**src/rtl/regfile_mp_sb_pkg.sv**
```systemverilog
// Shared definitions for the multi-port register file with scoreboard.
// Provides default geometry, the hardwired-zero register index and an
// address helper used by both the write path and every read port.
package regfile_mp_sb_pkg;

    localparam int DATA_W_DEF   = 32;
    localparam int ADDR_W_DEF   = 5;
    localparam int NUM_REGS_DEF = 32;
    localparam int NUM_RD_DEF   = 2;

    // Register 0 always reads as zero and can never be written or marked busy.
    localparam int REG_ZERO = 0;

    // True when addr names a real, writable register: non-zero and below NUM_REGS.
    function automatic logic addr_in_range(input int addr, input int num_regs);
        return (addr != REG_ZERO) && (addr < num_regs);
    endfunction

endpackage

```
**src/rtl/regfile_mp_sb_if.sv**
```systemverilog
// Bus bundle between decode/writeback and the register file.
// master: drives write port, read requests and scoreboard set; samples read results.
// slave:  the register file side (rd, rd_busy, any_busy are its outputs).
interface regfile_mp_sb_if
    import regfile_mp_sb_pkg::*;
#(
    parameter int DATA_W = DATA_W_DEF,
    parameter int ADDR_W = ADDR_W_DEF,
    parameter int NUM_RD = NUM_RD_DEF
);
    logic                       regwrite;
    logic [ADDR_W-1:0]          wa;
    logic [DATA_W-1:0]          wd;
    logic [NUM_RD-1:0]          ren;
    logic [NUM_RD*ADDR_W-1:0]   ra;
    logic [NUM_RD*DATA_W-1:0]   rd;
    logic [NUM_RD-1:0]          rd_busy;
    logic                       sb_set;
    logic [ADDR_W-1:0]          sb_addr;
    logic                       any_busy;

    modport master (
        output regwrite, wa, wd, ren, ra, sb_set, sb_addr,
        input  rd, rd_busy, any_busy
    );

    modport slave (
        input  regwrite, wa, wd, ren, ra, sb_set, sb_addr,
        output rd, rd_busy, any_busy
    );
endinterface

```
**src/rtl/regfile_mp_sb_read_port.sv**
```systemverilog
// One read port: zero/range check, optional same-cycle write bypass, output registers.
// Latency 1 clk from ra to rd/rd_busy.
// No backpressure; ren=0 holds rd and rd_busy at their previous values.
// Ports: clk, reset (async, active-high); ren/ra request; regwrite/wa/wd snooped for bypass;
//        stored/busy_in are the array contents at ra; rd/rd_busy registered results.
module regfile_mp_sb_read_port
    import regfile_mp_sb_pkg::*;
#(
    parameter int DATA_W   = DATA_W_DEF,
    parameter int ADDR_W   = ADDR_W_DEF,
    parameter int NUM_REGS = NUM_REGS_DEF,
    parameter int BYPASS   = 1
)(
    input  logic              clk,
    input  logic              reset,
    input  logic              ren,
    input  logic [ADDR_W-1:0] ra,
    input  logic              regwrite,
    input  logic [ADDR_W-1:0] wa,
    input  logic [DATA_W-1:0] wd,
    input  logic [DATA_W-1:0] stored,
    input  logic              busy_in,
    output logic [DATA_W-1:0] rd,
    output logic              rd_busy
);

    logic              ra_ok;
    logic              bypass_hit;
    logic [DATA_W-1:0] rd_next;

    assign ra_ok = addr_in_range(int'(ra), NUM_REGS);

    // ra_ok also guarantees wa is a real register when the addresses match,
    // so a write to r0 or out of range can never leak through the bypass.
    assign bypass_hit = (BYPASS != 0) && regwrite && (wa == ra) && ra_ok;

    always_comb begin
        rd_next = '0;
        if (ra_ok) begin
            rd_next = bypass_hit ? wd : stored;
        end
    end

    always_ff @(posedge clk or posedge reset) begin
        if (reset) begin
            rd      <= '0;
            rd_busy <= 1'b0;
        end else if (ren) begin
            rd      <= rd_next;
            rd_busy <= ra_ok && busy_in;
        end
    end

endmodule

```
**src/rtl/regfile_mp_sb.sv**
```systemverilog
// Multi-read-port register file with write-to-read bypass and per-register busy scoreboard.
// Latency: write visible to a plain read 1 clk later (same cycle with BYPASS=1); reads 1 clk.
// No backpressure; all requests accepted every cycle, ren=0 holds a port's outputs.
// Ports: clk, reset (async, active-high); bus (slave) carries the write port
//        (regwrite/wa/wd), read ports (ren/ra -> rd/rd_busy) and scoreboard (sb_set/sb_addr, any_busy).
module regfile_mp_sb
    import regfile_mp_sb_pkg::*;
#(
    parameter int DATA_W   = DATA_W_DEF,
    parameter int NUM_REGS = NUM_REGS_DEF,
    parameter int ADDR_W   = ADDR_W_DEF,
    parameter int NUM_RD   = NUM_RD_DEF,
    parameter int BYPASS   = 1
)(
    input  logic           clk,
    input  logic           reset,
    regfile_mp_sb_if.slave bus
);

    generate
        if (NUM_RD < 1 || NUM_RD > 4) begin : g_bad_num_rd
            $error("regfile_mp_sb: NUM_RD must be in 1..4");
        end
        if ((2 ** ADDR_W) < NUM_REGS) begin : g_bad_addr_w
            $error("regfile_mp_sb: ADDR_W too narrow for NUM_REGS");
        end
    endgenerate

    logic [DATA_W-1:0]   regs_q [NUM_REGS];
    logic [NUM_REGS-1:0] busy_q;
    logic [NUM_REGS-1:0] busy_next;
    logic                any_busy_q;
    logic                wr_ok;
    logic                set_ok;

    logic [DATA_W-1:0]   rd_arr      [NUM_RD];
    logic                rd_busy_arr [NUM_RD];

    assign wr_ok  = bus.regwrite && addr_in_range(int'(bus.wa), NUM_REGS);
    assign set_ok = bus.sb_set   && addr_in_range(int'(bus.sb_addr), NUM_REGS);

    // Writeback clears, load issue sets; set is applied last so it wins a same-cycle collision.
    always_comb begin
        busy_next    = busy_q;
        busy_next[0] = 1'b0;
        for (int i = 1; i < NUM_REGS; i++) begin
            if (wr_ok && (bus.wa == ADDR_W'(i))) begin
                busy_next[i] = 1'b0;
            end
            if (set_ok && (bus.sb_addr == ADDR_W'(i))) begin
                busy_next[i] = 1'b1;
            end
        end
    end

    always_ff @(posedge clk or posedge reset) begin
        if (reset) begin
            for (int i = 0; i < NUM_REGS; i++) begin
                regs_q[i] <= '0;
            end
        end else if (wr_ok) begin
            regs_q[bus.wa] <= bus.wd;
        end
    end

    always_ff @(posedge clk or posedge reset) begin
        if (reset) begin
            busy_q     <= '0;
            any_busy_q <= 1'b0;
        end else begin
            busy_q     <= busy_next;
            any_busy_q <= |busy_next;
        end
    end

    assign bus.any_busy = any_busy_q;

    generate
        for (genvar p = 0; p < NUM_RD; p++) begin : g_rd
            logic [ADDR_W-1:0] ra_p;
            logic [ADDR_W-1:0] ra_idx;

            assign ra_p = bus.ra[p*ADDR_W +: ADDR_W];
            // Clamp so the array is never indexed past its end; the port zeroes
            // out-of-range results anyway.
            assign ra_idx = (int'(ra_p) < NUM_REGS) ? ra_p : '0;

            regfile_mp_sb_read_port #(
                .DATA_W   (DATA_W),
                .ADDR_W   (ADDR_W),
                .NUM_REGS (NUM_REGS),
                .BYPASS   (BYPASS)
            ) u_read_port (
                .clk      (clk),
                .reset    (reset),
                .ren      (bus.ren[p]),
                .ra       (ra_p),
                .regwrite (bus.regwrite),
                .wa       (bus.wa),
                .wd       (bus.wd),
                .stored   (regs_q[ra_idx]),
                .busy_in  (busy_next[ra_idx]),
                .rd       (rd_arr[p]),
                .rd_busy  (rd_busy_arr[p])
            );
        end
    endgenerate

    always_comb begin
        bus.rd      = '0;
        bus.rd_busy = '0;
        for (int p = 0; p < NUM_RD; p++) begin
            bus.rd[p*DATA_W +: DATA_W] = rd_arr[p];
            bus.rd_busy[p]             = rd_busy_arr[p];
        end
    end

endmodule

```
**src/flat_wrapper.sv**
```systemverilog
// flat-port wrapper written by rule: the top's interface ports become plain ports
module regfile_mp_sb_flat import regfile_mp_sb_pkg::*;
#(
    parameter int DATA_W   = DATA_W_DEF,
    parameter int NUM_REGS = NUM_REGS_DEF,
    parameter int ADDR_W   = ADDR_W_DEF,
    parameter int NUM_RD   = NUM_RD_DEF,
    parameter int BYPASS   = 1
)
  (clk, reset, bus_regwrite, bus_wa, bus_wd, bus_ren, bus_ra, bus_sb_set, bus_sb_addr, bus_rd, bus_rd_busy, bus_any_busy);
  regfile_mp_sb_if #(.DATA_W(DATA_W), .ADDR_W(ADDR_W), .NUM_RD(NUM_RD)) bus_i ();
  input  logic clk;
  input  logic reset;
  input wire logic [$bits(bus_i.regwrite)-1:0] bus_regwrite;
  input wire logic [$bits(bus_i.wa)-1:0] bus_wa;
  input wire logic [$bits(bus_i.wd)-1:0] bus_wd;
  input wire logic [$bits(bus_i.ren)-1:0] bus_ren;
  input wire logic [$bits(bus_i.ra)-1:0] bus_ra;
  input wire logic [$bits(bus_i.sb_set)-1:0] bus_sb_set;
  input wire logic [$bits(bus_i.sb_addr)-1:0] bus_sb_addr;
  output wire logic [$bits(bus_i.rd)-1:0] bus_rd;
  output wire logic [$bits(bus_i.rd_busy)-1:0] bus_rd_busy;
  output wire logic [$bits(bus_i.any_busy)-1:0] bus_any_busy;
  assign bus_i.regwrite = bus_regwrite;
  assign bus_i.wa = bus_wa;
  assign bus_i.wd = bus_wd;
  assign bus_i.ren = bus_ren;
  assign bus_i.ra = bus_ra;
  assign bus_i.sb_set = bus_sb_set;
  assign bus_i.sb_addr = bus_sb_addr;
  assign bus_rd = bus_i.rd;
  assign bus_rd_busy = bus_i.rd_busy;
  assign bus_any_busy = bus_i.any_busy;
  regfile_mp_sb #(.DATA_W(DATA_W), .NUM_REGS(NUM_REGS), .ADDR_W(ADDR_W), .NUM_RD(NUM_RD), .BYPASS(BYPASS)) u_core (.clk(clk), .reset(reset), .bus(bus_i));
endmodule
```
**config.mk**
```make
export PLATFORM = ihp-sg13g2
export DESIGN_NAME = regfile_mp_sb_flat
export DESIGN_NICKNAME = d
export VERILOG_FILES = /design/src/rtl/regfile_mp_sb_pkg.sv /design/src/rtl/regfile_mp_sb_if.sv /design/src/rtl/regfile_mp_sb_read_port.sv /design/src/rtl/regfile_mp_sb.sv /design/src/flat_wrapper.sv
export SDC_FILE = /design/constraint.sdc
export NUM_CORES = 2
export LEC_CHECK = 0
export ABC_AREA = 1
export BUFFER_PORTS_ARGS = -buffer_cell sg13g2_buf_2
export CAP_MARGIN = 20
export CELL_PAD_IN_SITES_DETAIL_PLACEMENT = 1
export CELL_PAD_IN_SITES_GLOBAL_PLACEMENT = 2
export CORE_MARGIN = 22
export CORE_UTILIZATION = 38
export CTS_CLUSTER_SIZE = 6
export DETAILED_ROUTE_END_ITERATION = 8
export PLACE_DENSITY = 0.85
export SLEW_MARGIN = 5
export SYNTH_ARGS = -nofsm -noshare
export SYNTH_HDL_FRONTEND = slang
export SYNTH_SLANG_ARGS = --single-unit
```
**constraint.sdc**
```tcl
create_clock -name clk -period 21.8 [get_ports clk]
set_clock_uncertainty 0.15 [all_clocks]
set_input_delay 3.27 -clock clk [delete_from_list [all_inputs] [get_ports clk]]
set_output_delay 3.27 -clock clk [all_outputs]
set_load 0.02 [all_outputs]
```
---- Word-level counts from Yosys, hierarchy flattened ----
Index checks and enable logic that the tools add are counted.
storage, ports and cells
  bits in registers ....................... 1,122
  input port bits ......................... 58
  output and inout port bits .............. 67
  word-level logic and storage cells ...... 266
operators by class
  $lt $le $gt $ge ......................... 6
  eq/ne operators ......................... 64
  mux-type cells .......................... 79
  bitwise gates (word level) .............. 3
  reductions and logical operators ........ 76
operators by type and width
  operator                                                               number
  1024-bit bitwise mux                                                   1
  32-bit binary-select mux with 5-bit select                             2
  32-bit two-way mux                                                     9
  32-bit demux with 5-bit select                                         1
  5-bit == test (second input constant)                                  32
  5-bit by 4-bit == test with 1-bit output (second input constant)       16
  1-bit logical AND                                                      71
  1-bit two-way mux                                                      64
  5-bit by 3-bit == test with 1-bit output (second input constant)       8
  31-bit OR reduction                                                    1
  5-bit by 2-bit == test with 1-bit output (second input constant)       4
  5-bit nonzero test                                                     4
  6-bit greater-or-equal comparator (second input constant)              3
  5-bit inverter with 6-bit output                                       3
  5-bit by 6-bit < comparator with 1-bit output (second input constant)  2
  1-bit binary-select mux with 5-bit select                              2
  5-bit by 1-bit == test with 1-bit output (second input constant)       2
  5-bit == test                                                          2
  6-bit by 1-bit < comparator with 1-bit output (second input constant)  1

---- Depth between registers and ports, before layout ----
  depth after elaboration ................. 8
  gate-level depth with buffers ........... 17
  mapped depth without buffers ............ 16

---- Modules after synthesis ----
Synthesis repeated with hierarchy kept, for this count alone.
unflattened totals
  cell total of the unflattened synthesis .. 8,013
  area total of the unflattened synthesis .. 114,332.5 µm²
by module, submodules not included
  module                   instances  cells each  area an instance (µm²)  seq. area each (µm²)
  regfile_mp_sb            1          7,399       106,265.7               50,164.5
  regfile_mp_sb_read_port  2          307         4,033.4                 1,616.6

---- Worst setup path before layout ----
No wires, ideal clock.
  kind .................................... input -> register
  start ................................... input bus_ra[0]
  end ..................................... register u_core.g_rd[0].u_read_port.rd[0]
  library setup time ...................... 0.130 ns
  arrival ................................. 4.163 ns
  required time ........................... 21.520 ns
  setup slack ............................. 17.356 ns
  stages on the path ...................... 13
  cells stage by stage .................... buf_4 > inv_2 > nor2_1 > buf_4 > buf_8 > buf_4 > a22oi_1 > a21o_1 > nand4_1 > nand2_1 > o21ai_1 > nand2_1 > o21ai_1
between the ends
  longest elaborated chain between the ends .. 6
  elaborated cells on any way between the ends .. 10
  those cells by class .................... eq/ne: 1; mux: 5; bitwise: 1; reduce/logical: 3
RTL lines
  element                                                 RTL line                       text
  start: declaration                                      flat_wrapper.sv:18             input wire logic [$bits(bus_i.ra)-1:0] bus_ra;
  5-bit inverter with 6-bit output (implied by the code)  regfile_mp_sb.sv:101           .stored (regs_q[ra_idx]),
  32-bit binary-select mux with 5-bit select              regfile_mp_sb.sv:101
  32-bit two-way mux (implied by the code) (2 in series)  regfile_mp_sb.sv:101
  32-bit two-way mux                                      regfile_mp_sb_read_port.sv:40  rd_next = bypass_hit ? wd : stored;
  32-bit two-way mux (*)                                  regfile_mp_sb_read_port.sv:39  if (ra_ok) begin
  end signal: assignment                                  regfile_mp_sb_read_port.sv:49  rd <= rd_next;
  end: declaration                                        regfile_mp_sb_read_port.sv:23  output logic [DATA_W-1:0] rd,
Every way passes the cells marked *; elsewhere a longest branch is shown, timed or not. The select of a mux whose other input is x is not followed.
A chain may end at the register's enable or synchronous reset.

---- Worst setup path after layout ----
  start ................................... input bus_ra[1]
  end ..................................... register u_core.g_rd[0].u_read_port.rd[9]
Same word-level chain as after synthesis.

==> out/results.ini <==
[floorplan]
top_level_ports=125
chipHeight_um=582
die_width_um=582
die_area_sq_um=339000
start_util=0.382
design.core.area_sq_um=289000
rows=142
taps=0

[run_status]
status=finished with violations
failed_checks=max-fanout violations

[sta]
finalMaxSlewViolations=0
fin_setup_tns_ns=0
post-route-min-period_ns=6.46
fmax_mhz=155
timing.slew.headroom=0.683
setup_viol=0
rsz0062_at_grt=false
fanout_violations=1
hold_violations=0
worstMarginPinSlew_ns=0.795
layout_setup_ws_ns=15.34
period_share=0.297

[global_route]
grt-ovfl-total=0
grt_max_degree=17
grt_util_metal3=0.234
grt_usage=0.136
grtUsagemetal2=0.308
antenna_found_initial=4
grt_busiest_layer=Metal2
grt_pass1_vias=60100
grt.metal4_usage=0.00807
grt_pass1_wl_mm=519

[place]
preCtsSetupSlack_ns=15.05
routabilityCongestion=0.523
io_buffers=124
dp_hpwl_mm=281
placed_cells=7894

[route]
viasPerCell=7.54
wl_per_cell_um=45.2
drt_wl_total_mm=368
firstDrtPassIters=5
route.detailed.drc=0
detail-route-antenna-nets=0
vias=61400
drtIter0Drc=4575

[finish]
fillCellCount=20200
final_cells=8136
multi_input_area_sq_um=45100
final_layout_size_suffix_gt1_frac=0.0592
area_growth_pct=10.3
num-nets-final=8185
diodes=0
seqCellArea_sq_um=53400
fin_util=0.421

[synthesis]
postSynthAreaPerCell_sq_um=14.9
ys_warn_count=1
synth_cell_types=35
synthCells=7372
netlist_area_sq_um=110000
seq_area_frac_synth=0.485
synth-compound-area-share=0.249
synth_seq_cells=1090
synth-simple-area-share=0.159
synth_fp_nets=7430
muxShareOfSynthArea=0
synth_comb_area_leader=compound AO/OA/AOI/OAI gates
synth_xor_area_frac=0.000790

[power]
leakagePower_uw=10.4
power_uw=6440
ir_drop_mv=1.70
power.density_nw_per_um2=53.0

[clock_tree]
cts_setup_buffers=0
cts_hold_buf=0
cts_tree=done
clock_latency_ns=0.45
cts_root_buffer=buf_16
cts_htree_levels=5
cts_made_buffers=231
cts_sinks=1090
clk_pin_slew_ns=0.02
clock_path_buffers=4
cts_resized=0

[setup_path]
worstPathCellList=buf_2 -> buf_1 -> nor2_1 -> buf_1 -> buf_1 -> buf_1 -> buf_1 -> buf_1 -> buf_1 -> buf_1 -> buf_1 -> buf_1 -> a21oi_1 -> nand3_1 -> nand3_1 -> nand4_1 -> o21ai_1 -> nand2_1 -> nand2_1 -> o21ai_1
criticalPathCategory=in -> reg
critPathArrivalTime_ns=6.62
path_buf_inv=11
worstPathMaxFanout=8
cp_data_required_time_ns=21.95
cp-end-kind=register
cp-start-kind=primary input
crit_family=buffers and inverters
crit_top_cell=buf_1
critPathSlowestCell=nor2_1
critical-path-max-stage-delay_ns=0.29

[flow_run]
drv_cap=0

[hold_path]
hp-class=reg -> reg

-- power breakdown --
part           switching (uW)  internal (uW)  total [uW]
logic                     465            228         694
registers                 191           3200        3400
clock network             739           1600        2350
-- layer usage --
metal   part of all wire  routed length, um  vias to the layer above
Metal2              0.46             168000                    30800
Metal3              0.48             176000                     2709
Metal1                 -                  -                    27700
Metal5            0.0037               1360                        -
Metal4             0.062              22900                      116
-- path summary, 6_finish.rpt --
path | to | start | depth (start not counted) | slack, ns
setup / recovery | u_core.g_rd[0].u_read_port.rd[9]$_DFFE_PP0P_ | bus_ra[1] | 20 | 15.34
min in group asynchronous | u_core.regs_q[637]$_DFFE_PP0P_ | reset | 2 | 2.98
hold reg to reg | u_core.regs_q[285]$_DFFE_PP0P_ | u_core.regs_q[285]$_DFFE_PP0P_ | 2 | 0.14
max in group asynchronous | u_core.regs_q[40]$_DFFE_PP0P_ | reset | 14 | 15.53
hold / removal | u_core.regs_q[285]$_DFFE_PP0P_ | u_core.regs_q[285]$_DFFE_PP0P_ | 2 | 0.14
setup reg to reg | u_core.g_rd[0].u_read_port.rd[20]$_DFFE_PP0P_ | u_core.regs_q[660]$_DFFE_PP0P_ | 11 | 20.01
-- cell usage in the layout, fill, tap and decap left out, types with 25 or more instances in the layout --
master	instances
a21o_1	182
a21oi_1	845
a22oi_1	344
buf_1	1170
buf_16	241
buf_2	124
dfrbpq_1	1090
inv_1	413
nand2_1	1277
nand2_2	57
nand3_1	495
nand4_1	75
nor2_1	203
nor2_2	25
o21ai_1	1514
-- area by class of cell --
cell class,count,area share
multi-input combinational,5076,0.371
clock inverter,1,0.0000597
timing repair buffer,1294,0.0791
clock buffer,241,0.0899
inverter,434,0.0201
sequential,1090,0.439
-- logic make-up after synthesis --
group	after synthesis
and+or+nand+nor	2182
DFF	1090
buffers and inverters	1206
xor gates and xnor gates	6
AOI/OAI and AO/OA	2888
-- worst reg2reg max path: cells and delay by family (launching register included) --
family	cells	stage delay, ns
flip-flops	1	0.17
buffers and inverters	1	0.07
AO/OA/AOI/OAI	1	0.14
AND/OR/NAND/NOR	9	1.13
-- Yosys cell counts --
cell | count | area (sq um)
nand3b_1 | 2 | 25.4
nand2_2 | 57 | 621
nand2_1 | 1277 | 9270
nor2_2 | 25 | 272
inv_4 | 3 | 32.7
a21oi_2 | 2 | 29.0
nor4_2 | 4 | 87.1
dfrbpq_1 | 1090 | 53400
and3_1 | 12 | 152
buf_8 | 123 | 2900
nor2b_2 | 4 | 50.8
nor3_2 | 2 | 32.7
inv_1 | 414 | 2250
inv_8 | 3 | 54.4
inv_2 | 14 | 102
a221oi_1 | 1 | 14.5
buf_1 | 264 | 1920
nor2b_1 | 2 | 18.1
nand2b_1 | 8 | 72.6
buf_4 | 152 | 2210
nor3_1 | 5 | 45.4
nor2_1 | 203 | 1470
nor4_1 | 7 | 76.2
buf_16 | 2 | 90.7
buf_2 | 231 | 2100
xor2_1 | 6 | 87.1
and2_1 | 2 | 18.1
and4_1 | 1 | 14.5
nand2b_2 | 1 | 14.5
a21o_1 | 182 | 2310
a22oi_1 | 344 | 3730
a21oi_1 | 845 | 7670
nand4_1 | 75 | 816
o21ai_1 | 1514 | 13700
nand3_1 | 495 | 4490
-- stage by stage --
stage | instance area, sq um | hold WS (ns)
3_5_place_dp | 111000 | 0.131
5_1_grt | 122000 | 0.147
3_3_place_gp | 111000 | 0.127
2_1_floorplan | 110000 | 0.118
6_report | 122000 | 0.138
4_1_cts | 122000 | 0.138
-- flip-flops by register name, indices dropped and copies added, names as in the netlist --
signal,count
u_core.regs_q,992
u_core.g_rd.u_read_port.rd,64
u_core.busy_q,31
u_core.g_rd.u_read_port.rd_busy,2
u_core.bus.any_busy,1
No activity file was read; power rests on OpenSTA's default activity.
